### src/rtl/game_pkg.sv
// game_pkg: FSM state encoding and accelerometer sample width shared by the
// physics scheduler and its filter.
package game_pkg;
    localparam int ACCEL_W = 8;
    typedef enum logic [2:0] {IDLE, REQ, FILTER, STEP, RESTART} state_t;
endpackage

### src/rtl/accel_filter.sv
// accel_filter: combinational dead-zone and arithmetic shift for one axis.
// The value is widened to 9 bits so that |-128| fits.
module accel_filter
    import game_pkg::*;
#(
    parameter int DEAD_ZONE   = 2,
    parameter int ACCEL_SHIFT = 2
) (
    input  logic [ACCEL_W-1:0] i_a,
    output logic [ACCEL_W-1:0] o_a
);
    logic signed [ACCEL_W:0] w_wide;
    logic        [ACCEL_W:0] w_mag;

    assign w_wide = $signed({i_a[ACCEL_W-1], i_a});
    assign w_mag  = w_wide[ACCEL_W] ? $unsigned(-w_wide) : $unsigned(w_wide);
    assign o_a    = (int'(w_mag) <= DEAD_ZONE) ? '0 : ACCEL_W'(w_wide >>> ACCEL_SHIFT);
endmodule

### src/rtl/physics_scheduler.sv
// physics_scheduler: turns vsync pulses into accelerometer sampling and a
// one-cycle physics step; handles pause, restart, overrun and ack timeouts.
module physics_scheduler
    import game_pkg::*;
#(
    parameter int STEP_DIV       = 1,
    parameter int TIMEOUT_CYCLES = 1024,
    parameter int DEAD_ZONE      = 2,
    parameter int ACCEL_SHIFT    = 2
) (
    input  logic               clk,
    input  logic               arst_n,
    input  logic               i_vsync,
    input  logic               i_pause,
    input  logic               i_restart,
    output logic               o_accel_req,
    input  logic               i_accel_ack,
    input  logic [ACCEL_W-1:0] i_accel_x,
    input  logic [ACCEL_W-1:0] i_accel_y,
    output logic [ACCEL_W-1:0] o_accel_x,
    output logic [ACCEL_W-1:0] o_accel_y,
    output logic               o_step,
    output logic               o_ball_rst_n,
    output logic               o_busy,
    output logic               o_overrun,
    output logic [7:0]         o_timeout_cnt
);
    localparam int TW = $clog2(TIMEOUT_CYCLES + 1);

    state_t             r_state;
    logic [7:0]         r_div;
    logic [TW-1:0]      r_wait;
    logic               r_rcnt;
    logic               r_req;
    logic               r_step;
    logic               r_ball_rst_n;
    logic               r_overrun;
    logic [7:0]         r_tcnt;
    logic [ACCEL_W-1:0] r_raw_x, r_raw_y, r_out_x, r_out_y;
    logic [ACCEL_W-1:0] w_filt_x, w_filt_y;

    accel_filter #(.DEAD_ZONE(DEAD_ZONE), .ACCEL_SHIFT(ACCEL_SHIFT)) u_filt_x (
        .i_a(r_raw_x),
        .o_a(w_filt_x)
    );

    accel_filter #(.DEAD_ZONE(DEAD_ZONE), .ACCEL_SHIFT(ACCEL_SHIFT)) u_filt_y (
        .i_a(r_raw_y),
        .o_a(w_filt_y)
    );

    always_ff @(posedge clk or negedge arst_n) begin
        if (!arst_n) begin
            r_state      <= IDLE;
            r_div        <= '0;
            r_wait       <= '0;
            r_rcnt       <= 1'b0;
            r_req        <= 1'b0;
            r_step       <= 1'b0;
            r_ball_rst_n <= 1'b0;
            r_overrun    <= 1'b0;
            r_tcnt       <= '0;
            r_raw_x      <= '0;
            r_raw_y      <= '0;
            r_out_x      <= '0;
            r_out_y      <= '0;
        end else if (i_restart) begin
            r_state      <= RESTART;
            r_rcnt       <= 1'b0;
            r_req        <= 1'b0;
            r_step       <= 1'b0;
            r_ball_rst_n <= 1'b0;
            r_overrun    <= 1'b0;
            r_div        <= '0;
            r_out_x      <= '0;
            r_out_y      <= '0;
        end else begin
            r_step <= 1'b0;
            if (i_vsync && r_state != IDLE)
                r_overrun <= 1'b1;
            case (r_state)
                IDLE: begin
                    r_ball_rst_n <= 1'b1;
                    if (i_vsync && !i_pause) begin
                        if (r_div == 8'(STEP_DIV - 1)) begin
                            r_div   <= '0;
                            r_wait  <= '0;
                            r_req   <= 1'b1;
                            r_state <= REQ;
                        end else begin
                            r_div <= r_div + 8'd1;
                        end
                    end
                end
                REQ: begin
                    if (i_accel_ack) begin
                        r_raw_x <= i_accel_x;
                        r_raw_y <= i_accel_y;
                        r_req   <= 1'b0;
                        r_state <= FILTER;
                    end else if (r_wait == TW'(TIMEOUT_CYCLES - 1)) begin
                        r_raw_x <= '0;
                        r_raw_y <= '0;
                        r_req   <= 1'b0;
                        if (r_tcnt != 8'hFF)
                            r_tcnt <= r_tcnt + 8'd1;
                        r_state <= FILTER;
                    end else begin
                        r_wait <= r_wait + 1'b1;
                    end
                end
                FILTER: begin
                    r_out_x <= w_filt_x;
                    r_out_y <= w_filt_y;
                    r_step  <= 1'b1;
                    r_state <= STEP;
                end
                STEP: r_state <= IDLE;
                RESTART: begin
                    if (r_rcnt) begin
                        r_ball_rst_n <= 1'b1;
                        r_state      <= IDLE;
                    end else begin
                        r_rcnt <= 1'b1;
                    end
                end
                default: r_state <= IDLE;
            endcase
        end
    end

    assign o_accel_req   = r_req;
    assign o_accel_x     = r_out_x;
    assign o_accel_y     = r_out_y;
    assign o_step        = r_step;
    assign o_ball_rst_n  = r_ball_rst_n;
    assign o_busy        = (r_state != IDLE);
    assign o_overrun     = r_overrun;
    assign o_timeout_cnt = r_tcnt;
endmodule

### config.mk
export PLATFORM = ihp-sg13g2
export DESIGN_NAME = physics_scheduler
export DESIGN_NICKNAME = d
export VERILOG_FILES = /design/src/rtl/game_pkg.sv /design/src/rtl/accel_filter.sv /design/src/rtl/physics_scheduler.sv
export SDC_FILE = /design/constraint.sdc
export NUM_CORES = 1
export LEC_CHECK = 0
export BUFFER_PORTS_ARGS = -buffer_cell sg13g2_buf_2
export CAP_MARGIN = 5
export CORE_ASPECT_RATIO = 0.5
export CORE_MARGIN = 24
export CORE_UTILIZATION = 30
export CTS_CLUSTER_SIZE = 8
export DETAILED_ROUTE_END_ITERATION = 7
export PLACE_DENSITY_LB_ADDON = 0.08
export SETUP_SLACK_MARGIN = 0.4
export SYNTH_ARGS = -nofsm -noshare
export SYNTH_HDL_FRONTEND = slang
export SYNTH_SLANG_ARGS = --single-unit
### constraint.sdc
create_clock -name clk -period 1.5 [get_ports clk]
set_input_delay 0.15 -clock clk [delete_from_list [all_inputs] [get_ports clk]]
set_output_delay 0.15 -clock clk [all_outputs]
set_load 0.005 [all_outputs]
==> out/results.ini, run 1 <==
[cts]
clock-root-buffer=buf_8
cts_hold_buf=0
clockBufferDepth=2
insertion_delay_ns=0.29
clk_pin_slew_ns=0.03
clock_sink_count=63
cts_buffers=17
cts_tree=built
ctsHtreeMaxLevel=4

[finish]
layout_common_cells=buf_2, buf_1, dfrbpq_1
instances_no_fill=440
antennaDiodeCount=0
mostFrequentLayoutCell=buf_2
layout-drive-gt1-share=0.295
finalInstanceArea_sq_um=7270
layout.nets=449
area_growth_pct=35.8

[timing]
tightest_slew_ns=0.291
finalClockSkew_ns=0.00386
fin_ws_ns=0.333
tns_ns=0
finalHoldViolations=0
maxSlewViolCount=0
min_period_ns=1.17
relSlewSlack=0.884
period_share=0.778
setup_viol=0
fmax_ghz=0.857
hold_slack_ns=0.0464
rsz0062_at_grt=true
drv_fanout=1

[worst_hold_path]
min_path_type=in2reg
hold_path_startpoint=i_restart
hold_depth=2
min_to=o_ball_rst_n$_DFFE_PN0P_

[yosys]
synth.area.top_cells=dfrbpq_1, o21ai_1, a22oi_1
synth_compound_area_frac=0.124
yosys.area_share.simple=0.205
syn_inst=310
syn-num-nets=332
avgSynthCellArea_sq_um=17.3
synthFlopType=dfrbpq_1
yosysTopAreaCell=dfrbpq_1
synth_comb_area_leader=simple AND/OR/NAND/NOR gates
synth-seq-area-share=0.577
synth_xor_area_frac=0.0380
syn_area_sq_um=5350
synth_mux_area_frac=0.00339
yosysWarningCount=1
synth_top_area_frac=0.577
ys_types=30
ys_ff_latch=63

[critical_path]
cp_data_arrival_time_ns=1.34
crit_slowest_cell=dfrbpq_2
reg2reg_slack_ns=0.33
worstRegToRegCells=7
r2r-end=r_wait[2]$_DFFE_PN0P_
max_stage_delay_ns=0.19
worst-path-max-fanout=6
crit_type=reg2reg
cp.required_ns=1.67
startpoint_type=register
cp-end-kind=register
r2r_start=r_wait[0]$_DFFE_PN0P_
cp_cell_sequence=nand4_1, buf_2, nor3_2, buf_2, nor3_2, o21ai_1, a21o_1

[power_and_ir_drop]
swShare=0.157
power.density_nw_per_um2=678
p_comb_frac=0.036
p_leak_nw=660
vdd_drop_max_mv=7.62
p_int_mw=4.15
clkPwrFrac=0.475
switching_power_mw=0.773
seqPwrFrac=0.490

[place]
hpwl_um=7960
portBuffers=50
placed_area_sq_um=5900
dp_cells=372
gp_congestion=0.482
place_ws_ns=0.207

[floorplan]
start_util=0.313
rows=24
coreArea_sq_um=17100
fp.dieW_um=237
nWellTaps=0
die-area_sq_um=33700
die_h_um=142
io_pins=51

[status]
status=finished with violations
violations=max-fanout violations

[route]
drt_wl_total_um=11100
drt-pass1-iter-count=4
drt_iter0_markers=147
routed_via_density=5.71
ant_nets=0
routedWlPerCell_um=25.1
vias=2511
drc=0

[grt]
use_metal3=0.0705
metal4_usage=0
grt_pass1_vias=2583
grt_first_pass_wirelength_um=16700
grt-ovfl-total=0
antenna_found_initial=0
gr-usage-metal2=0.111
grt_max_degree=17
busiest_layer=Metal2
track_usage=0.0443

[flow_run]
max-cap-violations=0

[registers in the layout (all words and copies together) (netlist names)]
signal         count
r_rcnt             1
o_accel_req        1
r_div              8
o_ball_rst_n       1
o_timeout_cnt      8
r_raw_y            8
o_accel_y          6
r_raw_x            8
o_step             1
r_wait            11
r_state            3
o_overrun          1
o_accel_x          6
[cell usage after synthesis, types with 2 or more instances]
cell and n:
dfrbpq_1 63, inv_1 30, o21ai_1 28, nand2_1 24, nor2_1 24, a22oi_1 17, nor3_1 13, a21oi_1 12
buf_1 12, nand3_1 12, a21o_1 9, nor4_1 9, nand4_1 8, xnor2_1 8, nor2b_1 6, xor2_1 6
and2_1 5, nand2b_1 5, nand3b_1 4, or2_1 3, buf_2 2, or3_1 2
[power by group through the flow]
stage | logic [mW] | clock network, mW | registers [mW]
after floorplan | 0.0841 | 0 | 2.42
after global placement | 0.155 | 0 | 2.43
after detailed placement | 0.158 | 0 | 2.43
after CTS | 0.168 | 2.38 | 2.41
after global routing | 0.199 | 2.47 | 2.42
final | 0.175 | 2.34 | 2.41
[worst max-delay path by stage]
stage,startpoint,end,slack [ns],cells after the start
6_report,r_wait[0]$_DFFE_PN0P_,r_wait[2]$_DFFE_PN0P_,0.33,7
5_1_grt,r_div[5]$_DFFE_PN0P_,r_wait[4]$_DFFE_PN0P_,0.27,6
4_1_cts,r_wait[0]$_DFFE_PN0P_,r_raw_y[2]$_DFFE_PN0P_,0.36,7
3_5_place_dp,i_restart,o_timeout_cnt[4]$_DFFE_PN0P_,0.21,6
3_3_place_gp,i_restart,o_timeout_cnt[4]$_DFFE_PN0P_,0.22,6
2_1_floorplan,r_wait[4]$_DFFE_PN0P_,o_timeout_cnt[4]$_DFFE_PN0P_,0.32,5
[per-stage QoR]
stage                     total power [mW]  utilization
after global routing                  5.08        0.425
after CTS                             4.96        0.411
final                                 4.92        0.425
after global placement                2.58        0.345
after floorplan                       2.50            -
after detailed placement              2.59        0.345
[logic make-up after synthesis]
group	after synthesis
muxes	1
and+or+nand+nor	121
xor gates and xnor gates	14
AOI/OAI and AO/OA	66
DFF	63
buffers and inverters	45
[critical path, delay by kind of cell (launching register included)]
kind | cells | cell delay (ns)
and+or+nand+nor | 3 | 0.34
DFF | 1 | 0.19
AOI/OAI and AO/OA | 2 | 0.23
buffers and inverters | 2 | 0.28
[per-layer routing]
layer   share of wire  vias to the layer above  wire length, um
Metal2           0.57                     1105             6320
Metal3           0.42                       37             4590
Metal4          0.013                        0              143
Metal1              -                     1369                -
Metal5              0                        -                0
[area by class of cell]
cell class	instances	area, sq um
clock inverter	1	5.44
fill	1058	9850
clock buffer	31	851
multi-input combinational	202	2100
inverter	30	163
sequential	63	3120
timing repair buffer	113	1030
[timing repair]
item | 4_1_cts | 5_1_grt
pin swaps | 33 | 31
endpoints found under the hold margin | 0 | 0
setup buffers | 23 | 13
endpoints found under the setup margin | 49 | 53
gates resized for setup | 23 | 31
Power figures use the tool's default switching activity.
==> run 2: changes to the inputs <==
- clock period: 1.5 -> 1.05 ns (I/O delays scaled with it)
==> run 2 against run 1 <==
Net effect:
- the flow finishes with violations (max-fanout violations, negative setup slack)
- combinational power rose by 98%
- routed wire length rose by 5.6%
- global-route usage rose by 0.40 points
- die area did not move
- critical path depth fell by 1
- critical endpoint is now o_timeout_cnt[4]$_DFFE_PN0P_
- worst hold slack improved by 0.012 ns
- clock skew rose by 0.0011 ns
- clock power rose by 42%
- worst setup slack got worse by 0.39 ns
- cell area rose by 15%
==> out/results.ini, run 2 (synthesis gave the netlist of run 1 again) <==
[route]
drt-pass1-iter-count=4
drt_iter0_markers=130
maxUsedRoutingLayer=Metal4
wl_metal3_um=5110
metal2_length_um=6410
vias=2780
wl_metal4_um=137
drt_wl_total_um=11700
routed_via_density=5.35
drc=0
routedWlPerCell_um=22.4
ant_nets=0

[critical_path]
cp_data_arrival_time_ns=1.29
startpoint_type=register
worstRegToRegCells=6
worst-path-max-fanout=6
reg2reg_slack_ns=-0.06
r2r_start=r_wait[7]$_DFFE_PN0P_
max_stage_delay_ns=0.19
r2r-end=o_timeout_cnt[4]$_DFFE_PN0P_
crit_type=reg2reg
cp_common_cell=nand4_1
cp_cell_sequence=nand4_1, or2_2, nor4_2, buf_2, nand4_1, xnor2_1
crit_slowest_cell=or2_2
cp-end-kind=register
cp.required_ns=1.23

[cts]
clock-root-buffer=buf_8
insertion_delay_ns=0.29
clock_sink_count=63
clk_pin_slew_ns=0.03
clockBufferDepth=2
cts_tree=built
ctsHtreeMaxLevel=4
cts_buffers=17

[timing]
tightest_slew_ns=0.202
finalClockSkew_ns=0.00491
fmax_ghz=0.900
drv_fanout=1
maxSlewViolCount=0
fin_ws_ns=-0.0611
finalHoldViolations=0
period_share=1.06
rsz0062_at_grt=true
relSlewSlack=0.919
min_period_ns=1.11
setup_viol=32

[grt]
grt_max_degree=17
grt-ovfl-total=0
track_usage=0.0483
antenna_found_initial=0
grt_first_pass_wirelength_um=18300
grt_pass1_vias=2969

[power_and_ir_drop]
p_leak_nw=611
switching_power_mw=1.13
p_comb_frac=0.049
p_total_mw=7.12
swShare=0.159
vdd_drop_max_mv=20.3
seqPwrFrac=0.484
p_int_mw=5.98
power.density_nw_per_um2=855
clkPwrFrac=0.468

[worst_hold_path]
min_path_type=in2async

[floorplan]
fp.dieW_um=237
rows=24
nWellTaps=0
coreArea_sq_um=17100
io_pins=51
die-area_sq_um=33700
start_util=0.313
die_h_um=142

[place]
hpwl_um=8630
portBuffers=50
gp_congestion=0.483

[finish]
n_fill_cell=1016
final_core_util=0.487
area_growth_pct=55.6
largest_reg_flops=11
layout.nets=531
antennaDiodeCount=0
mostFrequentLayoutCell=buf_1
layout-drive-gt1-share=0.313
max_flop_register=r_wait
layout_common_cells=buf_1, buf_2, dfrbpq_1

[status]
status=finished with violations
violations=max-fanout violations, negative setup slack

[flow_run]
max-cap-violations=0

[run 2: cell types whose count changed in the layout (fill, tap and decap cells not counted), moves of 3 or more]
cell / change
buf_1: +42
buf_8: +18
dlygate4sd3_1: +16
buf_2: +5
nor2_1: -5
nor2_2: +5
nand2_1: -4
nand2_2: +4
dfrbpq_1: -3
dfrbpq_2: +3
[run 2: worst max-delay path by stage]
stage | start | endpoint | slack [ns] | depth (start not counted)
after CTS | r_wait[5]$_DFFE_PN0P_ | r_raw_x[5]$_DFFE_PN0P_ | -0.06 | 8
final | r_wait[7]$_DFFE_PN0P_ | o_timeout_cnt[4]$_DFFE_PN0P_ | -0.06 | 6
after detailed placement | r_wait[7]$_DFFE_PN0P_ | r_raw_x[5]$_DFFE_PN0P_ | -0.08 | 8
after floorplan | r_wait[4]$_DFFE_PN0P_ | o_timeout_cnt[4]$_DFFE_PN0P_ | -0.13 | 5
after global routing | r_wait[3]$_DFFE_PN0P_ | r_raw_y[0]$_DFFE_PN0P_ | -0.15 | 8
after global placement | r_wait[7]$_DFFE_PN0P_ | r_wait[2]$_DFFE_PN0P_ | -0.08 | 7
[run 2: layer usage]
metal / GRT usage / vias up
Metal1: - / 1519
Metal2: 0.118 / 1214
Metal4: 0 / 0
Metal5: 0 / -
Metal3: 0.0792 / 47
[run 2: power by group through the flow]
stage               sequential (mW)  combinational, mW  clock [mW]
finish                         3.44              0.346        3.33
detailed placement             3.47              0.265           0
global placement               3.47              0.263           0
floorplan                      3.46              0.130           0
global route                   3.45              0.386        3.51
CTS                            3.44              0.331        3.39
[run 2: per-stage QoR]
| stage | instances | setup slack, ns | TNS [ns] | hold slack (ns) | area, sq um |
|---|---|---|---|---|---|
| CTS | 502 | -0.0602 | -1.29 | 0.0562 | 8040 |
| global placement | 421 | -0.0848 | -1.81 | 0.274 | 6440 |
| detailed placement | 421 | -0.0751 | -1.32 | 0.277 | 6440 |
| global route | 520 | -0.155 | -4.44 | 0.0508 | 8330 |
| floorplan | 310 | -0.127 | -1.14 | 0.202 | 5500 |
| finish | 520 | -0.0611 | -0.860 | 0.0587 | 8330 |
[run 2: final cells by class]
| class | instances | area [sq um] | area share |
|---|---|---|---|
| Clock buffer | 29 | 836 | 0.100 |
| Sequential cell | 63 | 3120 | 0.375 |
| Timing Repair Buffer | 195 | 2060 | 0.248 |
| Inverter | 30 | 163 | 0.0196 |
| Multi-Input combinational cell | 202 | 2140 | 0.257 |
| Clock inverter | 1 | 5.44 | 0.000654 |
[run 2: timing repair]
item                                    CTS  global route
resized for setup                        42            24
hold endpoints to repair                 16             0
hold buffers                             16             0
endpoints found under the setup margin   91            92
pin swaps                                18            18
setup buffers                            35            18
[run 2: critical path, delay by kind of cell (launching register included)]
kind	cells	cell delay [ns]
xor+xnor	1	0.11
buf+inv	1	0.13
simple gates	4	0.58
flops	1	0.18
